--- config.mk ---
export PLATFORM = ihp-sg13g2
export DESIGN_NAME = regbank_mem_scoreboard
export DESIGN_NICKNAME = d
export VERILOG_FILES = /design/src/rtl/regbank_mem_scoreboard.sv
export SDC_FILE = /design/constraint.sdc
export NUM_CORES = 1
export LEC_CHECK = 0
export ABC_AREA = 1
export BUFFER_PORTS_ARGS = -buffer_cell sg13g2_buf_2
export CAP_MARGIN = 0
export CORE_UTILIZATION = 45
export CTS_BUF_LIST = sg13g2_buf_8
export CTS_CLUSTER_DIAMETER = 120
export DETAILED_ROUTE_END_ITERATION = 10
export GPL_TIMING_DRIVEN = 0
export SLEW_MARGIN = 10
export SYNTH_ARGS = -nofsm -noshare
export SYNTH_HDL_FRONTEND = slang
export SYNTH_SLANG_ARGS = --single-unit
--- constraint.sdc ---
create_clock -name CLK -period 1.9 [get_ports CLK]
set_input_delay 0.19 -clock CLK [delete_from_list [all_inputs] [get_ports CLK]]
set_output_delay 0.19 -clock CLK [all_outputs]
set_load 0.03 [all_outputs]
--- src/rtl/regbank_mem_scoreboard.sv ---
// rtl/regbank_mem_scoreboard.sv - register bank with 4-way write mux and one-deep memory-load scoreboard
//
// Purpose: NREGS x WIDTH register bank with one write port and two combinational
// read ports. A write with MS=3 does not write data at once. It records a pending
// load and sets BUSY for the destination. A later MEM_VALID pulse completes the load.
// Only one load can be outstanding at a time. A further load request stalls until
// the outstanding load returns.
// State changes on the falling edge of CLK.
//
// Optional feature: define REGBANK_BYPASS_EN to forward the data written this
// cycle onto RA/RB when the read select matches the landing register.
//
// Ports:
//   CLK, RST            clock (falling-edge) and synchronous active-high reset
//   E, WSEL, MS         write request: enable, destination, source select (0 ALU, 1 REG, 2 IMM, 3 MEM)
//   ALU, REG, IMM       direct write sources
//   MEM_DATA, MEM_VALID memory return data and its one-cycle qualifier
//   RA_SEL/RA, RB_SEL/RB combinational read ports
//   BUSY                per-register pending-load bits
//   MEM_PEND            a load is outstanding (including a cancelled one)
//   STALL               the current MS=3 request cannot be accepted
module regbank_mem_scoreboard #(
  parameter int WIDTH = 8,
  parameter int NREGS = 8,
  parameter int SELW  = 3
) (
  input  logic             CLK,
  input  logic             RST,
  input  logic             E,
  input  logic [SELW-1:0]  WSEL,
  input  logic [1:0]       MS,
  input  logic [WIDTH-1:0] ALU,
  input  logic [WIDTH-1:0] REG,
  input  logic [WIDTH-1:0] IMM,
  input  logic [WIDTH-1:0] MEM_DATA,
  input  logic             MEM_VALID,
  input  logic [SELW-1:0]  RA_SEL,
  output logic [WIDTH-1:0] RA,
  input  logic [SELW-1:0]  RB_SEL,
  output logic [WIDTH-1:0] RB,
  output logic [NREGS-1:0] BUSY,
  output logic             MEM_PEND,
  output logic             STALL
);

  logic [WIDTH-1:0] regs_q [NREGS];
  logic [WIDTH-1:0] regs_d [NREGS];
  logic [NREGS-1:0] busy_q, busy_d;
  logic             mem_pend_q, mem_pend_d;
  logic [SELW-1:0]  pend_dest_q, pend_dest_d;
  // The outstanding load was overtaken by a direct write, so its data must be dropped.
  logic             cancel_q, cancel_d;

  logic             direct_wr;
  logic             mem_ret;
  logic             mem_land;
  logic             new_req;
  logic [WIDTH-1:0] src_data;

  always_comb begin
    src_data = IMM;
    case (MS)
      2'd0:    src_data = ALU;
      2'd1:    src_data = REG;
      default: src_data = IMM;
    endcase
  end

  // Direct writes never stall; only a second load request can stall.
  assign STALL     = E & (MS == 2'd3) & mem_pend_q & ~MEM_VALID;
  assign direct_wr = E & (MS != 2'd3);
  assign mem_ret   = MEM_VALID & mem_pend_q;
  // A same-edge direct write to the load's destination is younger, so it wins.
  assign mem_land  = mem_ret & ~cancel_q & ~(direct_wr & (WSEL == pend_dest_q));
  // A load request accepted on the same edge as the return allows back-to-back loads.
  assign new_req   = E & (MS == 2'd3) & ~STALL;

  always_comb begin
    regs_d      = regs_q;
    busy_d      = busy_q;
    mem_pend_d  = mem_pend_q;
    pend_dest_d = pend_dest_q;
    cancel_d    = cancel_q;

    if (mem_ret) begin
      if (mem_land) regs_d[pend_dest_q] = MEM_DATA;
      busy_d[pend_dest_q] = 1'b0;
      mem_pend_d          = 1'b0;
      cancel_d            = 1'b0;
    end else if (direct_wr && mem_pend_q && (WSEL == pend_dest_q)) begin
      cancel_d = 1'b1;
    end

    if (direct_wr) begin
      regs_d[WSEL] = src_data;
      busy_d[WSEL] = 1'b0;
    end

    if (new_req) begin
      busy_d[WSEL] = 1'b1;
      mem_pend_d   = 1'b1;
      pend_dest_d  = WSEL;
      cancel_d     = 1'b0;
    end
  end

  always_ff @(negedge CLK) begin
    if (RST) begin
      for (int i = 0; i < NREGS; i++) regs_q[i] <= '0;
      busy_q      <= '0;
      mem_pend_q  <= 1'b0;
      pend_dest_q <= '0;
      cancel_q    <= 1'b0;
    end else begin
      regs_q      <= regs_d;
      busy_q      <= busy_d;
      mem_pend_q  <= mem_pend_d;
      pend_dest_q <= pend_dest_d;
      cancel_q    <= cancel_d;
    end
  end

  assign BUSY     = busy_q;
  assign MEM_PEND = mem_pend_q;

`ifdef REGBANK_BYPASS_EN
  always_comb begin
    RA = regs_q[RA_SEL];
    if (direct_wr && (WSEL == RA_SEL))           RA = src_data;
    else if (mem_land && (pend_dest_q == RA_SEL)) RA = MEM_DATA;
    RB = regs_q[RB_SEL];
    if (direct_wr && (WSEL == RB_SEL))           RB = src_data;
    else if (mem_land && (pend_dest_q == RB_SEL)) RB = MEM_DATA;
  end
`else
  always_comb begin
    RA = regs_q[RA_SEL];
    RB = regs_q[RB_SEL];
  end
`endif

endmodule

[After elaboration in Yosys (flattened, before gate mapping)]
Cells that the tools add are included.
Word-level totals
  bits in registers: 77
  input port bits: 47
  word-level logic and storage cells: 82
  output and inout bits: 26
  bits in writable memories: 0
  ROM bits: 0
  memories kept: 0
  bits in latches: 0
Operators by class
  multiply operators: 0
  bitwise logic cells: 22
  reductions and logical operators: 9
  muxes and demuxes: 25
  equality and inequality tests: 4
  add/sub/neg operators: 0
  divide/modulo/power cells: 0
  order comparisons: 10
  shifts and indexed selects: 0
Operator list (count)
  two-way mux 64 bit: 3
  bitwise mux 64 bit: 2
  two-way mux 8 bit: 9
  binary-select mux 8 bit (select 3 bit): 2
  demux 8 bit (select 3 bit): 2
  bitwise AND 8 bit: 2
  greater-or-equal comparator 4 bit (second input constant): 4
  NOT 3 -> 4 bit: 4
  NOT 8 bit: 2
  one-hot mux 8 bit (2 select lines): 1
  bitwise AND 1 bit: 9
  < comparator 3 x 4 -> 1 bit (second input constant): 2
  < comparator 4 x 1 -> 1 bit (second input constant): 2
  OR 8 bit: 1
  demux 1 bit (select 3 bit): 2
  greater-or-equal comparator 3 x 1 -> 1 bit (second input constant): 2
  logical AND 1 bit: 6
  two-way mux 1 bit: 4
  NOT 1 bit: 4
  == test 3 bit: 1
  OR reduction 3 bit: 1
  == test 2 x 1 -> 1 bit (second input constant): 1
  == test 2 bit (second input constant): 1
  zero test 2 bit: 1
  other kinds (2): 2

[Logic depth before layout (Yosys ltp)]
Gate-level depths: netlist (run 1).
  depth in word-level cells: 11
  gate-level depth with buffers: 10
  gate-level depth less buffers: 8

==> metrics.md, run 1 <==
| Metric | Value |
|---|---|
| Outcome | `complete, but fails checks` |
| Failing checks | `max-fanout violations, negative setup slack` |
| WL per Instance | `a little under 30 um` |
| Final total power | `~4.6 mW` |
| Avg Cell Area, Syn | `12.5 sq um` |
| LEAKAGE | `approximately 640 nW` |
| Worst EP required | `around 1.7 ns` |
| Share of layout cells above drive strength 1 | `35.3%` |
| Critical-path top delay cell | `dfrbpq_1` |
| Reg clk slew, reported paths | `0.03 ns` |
| Die width | `196 um` |
| Clk buf depth | `2` |
| Hold depth | `2` |
| Hold Startpoint | `cancel_q$_SDFFE_NP0P_` |
| XOR/XNOR Fraction of Synth Area | `0.751%` |
| Compound-Gate Fraction of Synth Area | `12.4%` |
| H-Tree Depth | `4` |
| Simple logic cell fraction of the synthesized area | `41.4%` |
| Post-Route WL | `39000 um` |
| Fill count | `1212` |
| PortBufs | `57` |
| Ant. Diodes | `0` |
| Max-cap violation count | `0` |
| CP max stage delay | `0.18 ns` |
| Fin. max-slew vios | `0` |
| #FFs+latches synth | `77` |
| Starting Density | `a little under half` |
| TritonCTS buffer count | `17` |
| Reg2Reg Depth | `27` |
| Seq pwr share | `48.9%` |
| Top Ports | `73` |
| Pwr/cell area | `about 260 nW/um^2` |
| Comb pwr share | `18.5%` |
| Unrepaired setup endpoints after global routing | `true` |
| Endpoints failing setup | `50` |
| Fin. Hold Viols | `0` |
| Synth Cell Area | `11600 sq um` |
| Commonest non-fill, non-tap cells in the layout | `buf_1 (143), nand2_1 (130), inv_1 (115)` |
| Chip height | `196 um` |
| Total gr overflow | `0` |
| Placed cell areas | `13500 sq um` |
| Hold Path Class | `register to register` |
| DRT iter0 DRCs | `720` |
| Largest delay share family, worst path | `compound AO/OA/AOI/OAI gates` |
| First-pass GRT wire length | `53900 um` |
| Pin count of the biggest net entering global routing | `17` |
| # nets final | `1377` |
| First-pass detailed-route iteration total | `4` |
| Via count | `8124` |
| Fin worst setup slack | `-0.239 ns` |
| Setup crit start kind | `register` |
| Vias in the first global route | `7612` |
| Initial antenna violation count | `0` |
| Routed Antenna Nets | `0` |
| Worst-skew pair later-pin latency | `0.27 ns` |
| Cell-by-cell trace of the critical path | `inv_2, buf_8, a21oi_2, a22oi_1, a22oi_1, buf_2` |
| Post-DP HPWL | `around 26000 um` |
| Clock sinks | `77` |
| Max rail drop VDD | `8.05 mV` |
| Dominant synthesized flop cell | `dfrbpq_1` |
| Die ar. | `38200 sq um` |
| GRT Total Usage | `12.7%` |
| CP endpoint kind | `output port` |
| CP arrival | `slightly below 2 ns` |
| Vias per cell | `around 6.1` |
| Setup Skew | `about 0.012 ns` |
| Synthesis warning total | `1` |
| Clock root cell | `buf_8` |
| Total DRC errors in the routed layout | `0` |
| Pins over their fanout limit | `1` |
| Core ar. | `25400 sq um` |
| Design area | `17800 sq um` |
| Final estimated routing congestion in global placement | `roughly 0.53` |
| Cell mode on critical path | `a22oi_1` |
| Internal power | `3.42 mW` |
| Mapped Cells | `929` |
| Reg-to-reg startpoint | `regs_q[8]$_SDFF_NP0_` |
| Area growth, synth to finish | `53.3%` |
| Switch share | `25.8%` |
| Synth unique cells | `28` |
| Worst-margin pin slew | `0.307 ns` |
| Total stage count of the critical path | `6` |
| Seq/Total Area, Yosys | `32.5%` |
| Most common cell after layout, fill and taps aside | `buf_1` |
| Multiplexer area fraction after synthesis | `0%` |
| Row count | `42` |
| CTS tree | `done` |
| Tapcells | `0` |
| Worst Path Buf+Inv | `3` |
| Setup crit start | `regs_q[8]$_SDFF_NP0_` |
| Largest family of logic cells by synthesized area | `simple AND/OR/NAND/NOR gates` |
| Clock share of power | `approximately 33%` |
| Normalized max-slew margin | `87.8%` |
| Crit Path Class | `register to output port` |
| P_sw | `1.19 mW` |
| CP Max Fanout | `2` |
power by group through the flow:
stage	logic [mW]	clock network, mW	registers, mW
after global routing	0.901	1.63	2.25
final	0.854	1.50	2.26
after floorplan	0.413	0.175	2.27
after detailed placement	0.624	0.175	2.27
after global placement	0.592	0.175	2.27
after CTS	0.746	1.47	2.25
state kept, by name, indices dropped and copies added, names as in the netlist:
register / count
BUSY: 8
MEM_PEND: 1
cancel_q: 1
pend_dest_q: 3
regs_q: 64
Yosys cell counts (19+ instances only):
cell / number / area share [%]
a21oi_1: 92 / 7.2
nand2_1: 202 / 13
nor2_1: 22 / 1.4
a22oi_1: 32 / 3.0
nor3_2: 19 / 2.7
nor2_2: 51 / 4.8
o21ai_1: 27 / 2.1
dfrbpq_1: 77 / 33
inv_1: 74 / 3.5
nor2b_1: 66 / 5.2
nand4_1: 68 / 6.4
nor3_1: 66 / 5.2
buf_1: 52 / 3.3
timing repair:
action / CTS / global route
gates resized for setup: 256 / 129
setup endpoints to repair: 91 / 89
setup buffers: 78 / 45
pin swaps: 82 / 165
hold buffers: 0 / 0
gates cloned: 0 / 0
tightest hold or removal path: cells and delay by family, from the launching register on:
| family | cells | cell delay (ns) |
|---|---|---|
| DFF | 1 | 0.18 |
| AOI/OAI and AO/OA | 1 | 0.06 |
| and+or+nand+nor | 1 | 0.06 |
routing by layer:
| layer | part of all wire [%] | wire, um | vias to the layer above | GRT usage [%] |
|---|---|---|---|---|
| Metal5 | 0.17 | 66 | - | 0 |
| Metal1 | - | - | 3891 | - |
| Metal3 | 43 | 16700 | 525 | 19.9 |
| Metal2 | 45 | 17600 | 3696 | 29.8 |
| Metal4 | 12 | 4580 | 12 | 2.36 |
layout make-up:
cell class | count | area [sq um] | share of cell area [%]
Multi-Input combinational cell | 683 | 6990 | 39.3
Clock buffer | 17 | 401 | 2.26
Clock inverter | 80 | 435 | 2.45
Sequential cell | 77 | 3780 | 21.3
Timing Repair Buffer | 234 | 3360 | 18.9
Tie cell | 77 | 559 | 3.14
Buffer | 76 | 1560 | 8.78
Inverter | 87 | 688 | 3.87
per-stage QoR:
step | worst slack (ns) | instances | utilization [%] | TNS, ns | hold slack, ns
2_1_floorplan | -0.0409 | 1005 | - | -1.54 | 0.275
3_3_place_gp | -0.467 | 1062 | 51.5 | -25.76 | 0.289
3_5_place_dp | -0.932 | 1123 | 53.3 | -59.24 | 0.295
4_1_cts | -0.250 | 1297 | 64.6 | -4.14 | 0.300
5_1_grt | -0.305 | 1331 | 70.0 | -7.55 | 0.388
6_report | -0.239 | 1331 | 70.0 | -4.11 | 0.338
final timing paths:
kind              slack, ns                     to
setup / recovery      -0.24                  RB[0]
hold / removal         0.34  cancel_q$_SDFFE_NP0P_
setup reg to reg      -0.15   regs_q[8]$_SDFF_NP0_
hold reg to reg        0.34  cancel_q$_SDFFE_NP0P_
logic make-up after synthesis:
group,Yosys count
buffers and inverters,168
DFF,77
AOI/OAI and AO/OA,152
xor gates and xnor gates,6
and+or+nand+nor,525
other,1
Note: power is estimated with default switching activity, not from simulation.
==> run 2, diff against run 1 <==
--- a/config.mk
+++ b/config.mk
@@ -12,7 +12,6 @@
 export CTS_BUF_LIST = sg13g2_buf_8
 export CTS_CLUSTER_DIAMETER = 120
 export DETAILED_ROUTE_END_ITERATION = 10
-export GPL_TIMING_DRIVEN = 0
 export SLEW_MARGIN = 10
 export SYNTH_ARGS = -nofsm -noshare
 export SYNTH_HDL_FRONTEND = slang
==> run 2 against run 1 <==
The flow still finishes with violations (max-fanout violations, negative setup slack); total power decreased by 4.6%; sequential power about the same; register-to-register slack improved by 0.69 ns; via count decreased by 9.9%; sequential share of layout area increased by 3.3 points; non-clock buffer count decreased by 51.
==> metrics.md, run 2 (synthesis gave the netlist of run 1 again) <==
| Metric | Value |
|---|---|
| Metal2 Routed Length | `14600 um (was 17600 um)` |
| Worst-margin pin slew | `0.301 ns (was 0.307 ns)` |
| Setup crit start kind | `register (unchanged)` |
| Vias in the first global route | `7211 (was 7612)` |
| Die ar. | `38200 sq um (unchanged)` |
| Worst hold slack | `0.325 ns (was 0.338 ns)` |
| CTS tree | `done (unchanged)` |
| # nets final | `1326 (was 1377)` |
| Cell-by-cell trace of the critical path | `inv_2, a21oi_2, a22oi_1, a22oi_1, buf_2 (was inv_2, buf_8, a21oi_2, a22oi_1, a22oi_1, buf_2)` |
| Starting Density | `45.7% (unchanged)` |
| LEAKAGE | `699 nW (was 642 nW)` |
| Fin. max-slew vios | `0 (unchanged)` |
| Final estimated routing congestion in global placement | `0.534 (was 0.532)` |
| Worst Path Buf+Inv | `2 (was 3)` |
| DR WL Metal3 | `14600 um (was 16700 um)` |
| Normalized max-slew margin | `88.0% (was 87.8%)` |
| Crit Path Class | `register to output port (unchanged)` |
| Worst EP required | `1.71 ns (about the same)` |
| Commonest non-fill, non-tap cells in the layout | `nand2_1 (167), inv_1 (111), buf_1 (108) (was buf_1 (143), nand2_1 (130), inv_1 (115))` |
| Fin worst setup slack | `-0.198 ns (was -0.239 ns)` |
| Crit path capture | `RB[0] (unchanged)` |
| WL per Instance | `24.4 um (was 29.3 um)` |
| Pwr/cell area | `285 nW/um^2 (was 259 nW/um^2)` |
| Final total power | `4.40 mW (was 4.61 mW)` |
| Pins over their fanout limit | `1 (unchanged)` |
| Cts hold-fix bufs | `0 (unchanged)` |
| Post-DP HPWL | `23800 um (was 26500 um)` |
| Total stage count of the critical path | `5 (was 6)` |
| Area growth, synth to finish | `33.1% (was 53.3%)` |
| Pin count of the biggest net entering global routing | `17 (unchanged)` |
| Core ar. | `25400 sq um (unchanged)` |
| Largest delay share family, worst path | `compound AO/OA/AOI/OAI gates (unchanged)` |
| Most common cell after layout, fill and taps aside | `nand2_1 (was buf_1)` |
| Row count | `42 (unchanged)` |
| CP endpoint kind | `output port (unchanged)` |
| Metal4 Wirelength | `2050 um (was 4580 um)` |
| Fin. Hold Viols | `0 (unchanged)` |
| Reg clk slew, reported paths | `0.03 ns (about the same)` |
| Most flop-heavy register | `regs_q (unchanged)` |
| Worst R2R End | `regs_q[5]$_SDFF_NP0_ (was regs_q[8]$_SDFF_NP0_)` |
| CP arrival | `1.91 ns (was 1.95 ns)` |
| TritonCTS buffer count | `17 (unchanged)` |
| First-pass GRT wire length | `47300 um (was 53900 um)` |
| Outcome | `complete, but fails checks (unchanged)` |
| PortBufs | `72 (was 57)` |
| Reg2Reg Depth | `7 (was 27)` |
| Worst-skew pair later-pin latency | `0.28 ns (was 0.27 ns)` |
| Chip height | `196 um (unchanged)` |
| Ant. Diodes | `0 (unchanged)` |
| DRT iter0 DRCs | `656 (was 720)` |
| Top Ports | `73 (unchanged)` |
| GRT Total Usage | `10.8% (was 12.7%)` |
| Reg-to-reg startpoint | `pend_dest_q[0]$_SDFFE_NP0P_ (was regs_q[8]$_SDFF_NP0_)` |
| Clock sinks | `77 (unchanged)` |
| Placed cell areas | `13700 sq um (was 13500 sq um)` |
| H-Tree Depth | `4 (unchanged)` |
| R2r setup slk | `0.54 ns (was -0.15 ns)` |
| Cell mode on critical path | `a22oi_1 (unchanged)` |
| Vias per cell | `5.72 (was 6.10)` |
| Setup crit start | `regs_q[8]$_SDFF_NP0_ (unchanged)` |
| Total gr overflow | `0 (unchanged)` |
| Clock root cell | `buf_8 (unchanged)` |
| Tapcells | `0 (unchanged)` |
| Design area | `15400 sq um (was 17800 sq um)` |
| Hold Startpoint | `cancel_q$_SDFFE_NP0P_ (unchanged)` |
| Endpoints failing setup | `17 (was 50)` |
| CP Max Fanout | `3 (was 2)` |
| Hold Path Class | `register to register (unchanged)` |
| Via count | `7317 (was 8124)` |
| First-pass detailed-route iteration total | `5 (was 4)` |
| Total DRC errors in the routed layout | `0 (unchanged)` |
| Clk buf depth | `2 (unchanged)` |
| DP Worst Slack | `-0.401 ns (was -0.932 ns)` |
| CP max stage delay | `0.18 ns (about the same)` |
| Max-cap violation count | `0 (unchanged)` |
| Critical-path top delay cell | `dfrbpq_1 (unchanged)` |
| Initial antenna violation count | `0 (unchanged)` |
| Max reg flops | `64 (unchanged)` |
| Share of layout cells above drive strength 1 | `31.5% (was 35.3%)` |
| Failing checks | `max-fanout violations, negative setup slack (unchanged)` |
| Routed Antenna Nets | `0 (unchanged)` |
| Setup Skew | `0.0215 ns (was 0.0124 ns)` |
| Unrepaired setup endpoints after global routing | `true (unchanged)` |
| Post-Route WL | `31300 um (was 39000 um)` |
| Max rail drop VDD | `5.23 mV (was 8.05 mV)` |
| Die width | `196 um (unchanged)` |
| Final core utilization | `60.8% (was 70.0%)` |
[run 2: power by group]
| group | internal [mW] | switching (mW) |
|---|---|---|
| clock network | 0.784 | 0.687 |
| logic | 0.270 | 0.395 |
| registers | 2.24 | 0.0171 |
[run 2: per-stage QoR]
step	TNS, ns	cells
after floorplan	-1.54	1005
after global placement	-15.31	1146
after detailed placement	-22.63	1148
after CTS	-2.91	1261
after global routing	-4.24	1280
final	-2.61	1280
[run 2: repair_timing]
item | 4_1_cts | 5_1_grt
resized for setup | 84 | 71
setup buffers | 18 | 19
pin swaps | 31 | 41
endpoints found under the setup margin | 71 | 80
[run 2: how the worst min path moves through the flow]
| stage | slack [ns] | endpoint | cells after the start |
|---|---|---|---|
| 3_5_place_dp | 0.30 | cancel_q$_SDFFE_NP0P_ | 2 |
| 4_1_cts | 0.33 | cancel_q$_SDFFE_NP0P_ | 2 |
| 2_1_floorplan | 0.27 | cancel_q$_SDFFE_NP0P_ | 2 |
| 5_1_grt | 0.37 | cancel_q$_SDFFE_NP0P_ | 2 |
| 6_report | 0.32 | cancel_q$_SDFFE_NP0P_ | 2 |
| 3_3_place_gp | 0.30 | cancel_q$_SDFFE_NP0P_ | 2 |
[run 2: final cells by class]
cell class,instances,area (sq um)
clock buffers,17,401
clock inverters,80,435
fillers,1489,9950
inverters,87,702
multi-input cells,683,6700
flip-flops and latches,77,3790
tie cells,77,559
repair buffers,259,2840
[run 2: layer usage]
metal | GRT usage, % | vias up | share of wire (%)
Metal1 | - | 3781 | -
Metal4 | 0.347 | 6 | 6.6
Metal5 | 0 | - | 0.13
Metal2 | 25.3 | 3234 | 47
Metal3 | 18.4 | 296 | 47
[run 2: worst min-delay path: cells and delay by family (launching register included)]
kind             cells  cell delay [ns]
AO/OA/AOI/OAI        1             0.05
flip-flops           1             0.19
AND/OR/NAND/NOR      1             0.05
==> run 3, diff against run 2 <==
--- a/config.mk
+++ b/config.mk
@@ -8,10 +8,13 @@
 export ABC_AREA = 1
 export BUFFER_PORTS_ARGS = -buffer_cell sg13g2_buf_2
 export CAP_MARGIN = 0
+export CELL_PAD_IN_SITES_DETAIL_PLACEMENT = 0
+export CELL_PAD_IN_SITES_GLOBAL_PLACEMENT = 1
 export CORE_UTILIZATION = 45
 export CTS_BUF_LIST = sg13g2_buf_8
 export CTS_CLUSTER_DIAMETER = 120
 export DETAILED_ROUTE_END_ITERATION = 10
+export PLACE_DENSITY_LB_ADDON = 0.1
 export SLEW_MARGIN = 10
 export SYNTH_ARGS = -nofsm -noshare
 export SYNTH_HDL_FRONTEND = slang
==> run 3 against run 2 <==
The flow still finishes with violations (max-fanout violations, negative setup slack); first-iteration DRC count down 25%; sequential share of layout area shrank 1.2 points; core utilization is 3.1 points higher; largest cell class unchanged.
==> metrics.md, run 3 (synthesis gave the netlist of run 1 again) <==
| Metric | Value |
|---|---|
| CP Max Fanout | `3 (unchanged)` |
| Tapcells | `0 (unchanged)` |
| Hold Path Class | `register to register (unchanged)` |
| Max reg flops | `64 (unchanged)` |
| Design area | `16200 sq um (was 15400 sq um)` |
| Failing checks | `max-fanout violations, negative setup slack (unchanged)` |
| Die width | `196 um (unchanged)` |
| Fin. Hold Viols | `0 (unchanged)` |
| Ant. Diodes | `0 (unchanged)` |
| Fin worst setup slack | `-0.191 ns (was -0.198 ns)` |
| Commonest non-fill, non-tap cells in the layout | `buf_1 (143), nand2_1 (137), inv_1 (111) (was nand2_1 (167), inv_1 (111), buf_1 (108))` |
| CP endpoint kind | `output port (unchanged)` |
| Critical-path top delay cell | `dfrbpq_2 (was dfrbpq_1)` |
| Final cell count without fillers | `1316 (was 1280)` |
| Vias in the first global route | `7356 (was 7211)` |
| Placed cell areas | `13700 sq um (about the same)` |
| Fill count | `1445 (was 1489)` |
| Final estimated routing congestion in global placement | `0.530 (was 0.534)` |
| WL per Instance | `24.4 um (about the same)` |
| Clock sinks | `77 (unchanged)` |
| Setup crit start kind | `register (unchanged)` |
| Metal4 Wirelength | `1790 um (was 2050 um)` |
| Reg clk slew, reported paths | `0.04 ns (was 0.03 ns)` |
| Normalized max-slew margin | `87.5% (was 88.0%)` |
| Final core utilization | `63.9% (was 60.8%)` |
| Max rail drop VDD | `6.29 mV (was 5.23 mV)` |
| Cell count after placement | `1148 (unchanged)` |
| Pin count of the biggest net entering global routing | `17 (unchanged)` |
| Post-DP HPWL | `24500 um (was 23800 um)` |
| Top sig layer | `Metal5 (unchanged)` |
| H-Tree Depth | `4 (unchanged)` |
| Area growth, synth to finish | `39.8% (was 33.1%)` |
| CP arrival | `1.90 ns (was 1.91 ns)` |
| Outcome | `complete, but fails checks (unchanged)` |
| Endpoints failing setup | `19 (was 17)` |
| Fin Setup TNS | `-2.46 ns (was -2.61 ns)` |
| Die ar. | `38200 sq um (unchanged)` |
| Routed Antenna Nets | `0 (unchanged)` |
| CTS tree | `done (unchanged)` |
| Total DRC errors in the routed layout | `0 (unchanged)` |
| R2r setup slk | `0.21 ns (was 0.54 ns)` |
| Pins over their fanout limit | `1 (unchanged)` |
| GRT Total Usage | `11.1% (was 10.8%)` |
| Pwr/cell area | `275 nW/um^2 (was 285 nW/um^2)` |
| Fin. max-slew vios | `0 (unchanged)` |
| Initial antenna violation count | `0 (unchanged)` |
| Most common cell after layout, fill and taps aside | `buf_1 (was nand2_1)` |
| First-pass GRT wire length | `48400 um (was 47300 um)` |
| Final total power | `4.45 mW (was 4.40 mW)` |
| Via count | `7341 (was 7317)` |
| DRT iter0 DRCs | `494 (was 656)` |
| CP max stage delay | `0.19 ns (was 0.18 ns)` |
| Cell mode on critical path | `a22oi_1 (unchanged)` |
| Worst EP required | `1.71 ns (about the same)` |
| Worst-skew pair later-pin latency | `0.27 ns (was 0.28 ns)` |
| Unrepaired setup endpoints after global routing | `true (unchanged)` |
| DP Worst Slack | `-0.357 ns (was -0.401 ns)` |
| Row count | `42 (unchanged)` |
| Clock root cell | `buf_8 (unchanged)` |
| Top Ports | `73 (unchanged)` |
| Metal2 Routed Length | `15200 um (was 14600 um)` |
| PortBufs | `72 (unchanged)` |
| Max-cap violation count | `0 (unchanged)` |
| Worst-margin pin slew | `0.313 ns (was 0.301 ns)` |
| Total gr overflow | `0 (unchanged)` |
| Clk buf depth | `2 (unchanged)` |
| Most flop-heavy register | `regs_q (unchanged)` |
| Post-Route WL | `32100 um (was 31300 um)` |
| Vias per cell | `5.58 (was 5.72)` |
| Chip height | `196 um (unchanged)` |
| # nets final | `1362 (was 1326)` |
| Crit Path Class | `register to output port (unchanged)` |
| Core ar. | `25400 sq um (unchanged)` |
| TritonCTS buffer count | `17 (unchanged)` |
| Worst hold slack | `0.308 ns (was 0.325 ns)` |
| Starting Density | `45.7% (unchanged)` |
| Cell-by-cell trace of the critical path | `inv_4, a21oi_2, a22oi_1, a22oi_1, buf_2 (was inv_2, a21oi_2, a22oi_1, a22oi_1, buf_2)` |
| DR WL Metal3 | `15000 um (was 14600 um)` |
| Share of layout cells above drive strength 1 | `35.3% (was 31.5%)` |
| Setup Skew | `0.0172 ns (was 0.0215 ns)` |
| First-pass detailed-route iteration total | `4 (was 5)` |
| LEAKAGE | `669 nW (was 699 nW)` |
-- run 3: cell count changes in the layout (fill, tap and decap cells not counted), sizes merged --
cell	delta
buf	+36
-- run 3: layout make-up --
class	instances	area, sq um	share of cell area [%]
clock inverter	80	435	2.69
timing repair buffer	295	3300	20.4
sequential	77	3780	23.3
clock buffer	17	401	2.47
tie	77	559	3.45
multi-input combinational	683	7000	43.2
inverter	87	724	4.47
-- run 3: what timing repair did --
action                                  in CTS  in global routing
endpoints found under the setup margin      35                 78
hold buffers                                 0                  0
pin swaps                                   38                 64
gates cloned                                 0                  0
resized for setup                           86                142
endpoints found under the hold margin        0                  0
setup buffers                               59                 17
-- run 3: report_power, final --
| part | switching, mW | internal [mW] |
|---|---|---|
| clock network | 0.706 | 0.784 |
| registers | 0.0180 | 2.24 |
| logic | 0.403 | 0.294 |
-- run 3: routing by layer --
metal / GRT usage, % / vias to the layer above
Metal3: 18.8 / 245
Metal1: - / 3847
Metal5: 0 / -
Metal2: 26.3 / 3246
Metal4: 0.289 / 3
-- run 3: worst paths after layout --
| path | from | end | depth (start not counted) |
|---|---|---|---|
| max | regs_q[39]$_SDFF_NP0_ | RB[7] | 5 |
| min reg2reg | cancel_q$_SDFFE_NP0P_ | cancel_q$_SDFFE_NP0P_ | 2 |
| min | cancel_q$_SDFFE_NP0P_ | cancel_q$_SDFFE_NP0P_ | 2 |
| max reg2reg | regs_q[11]$_SDFF_NP0_ | regs_q[11]$_SDFF_NP0_ | 22 |
-- run 3: worst max-delay path: cells and delay by family, from the launching register on --
kind            cells  cell delay [ns]
flops               1             0.19
buf+inv             2             0.17
compound gates      3             0.31
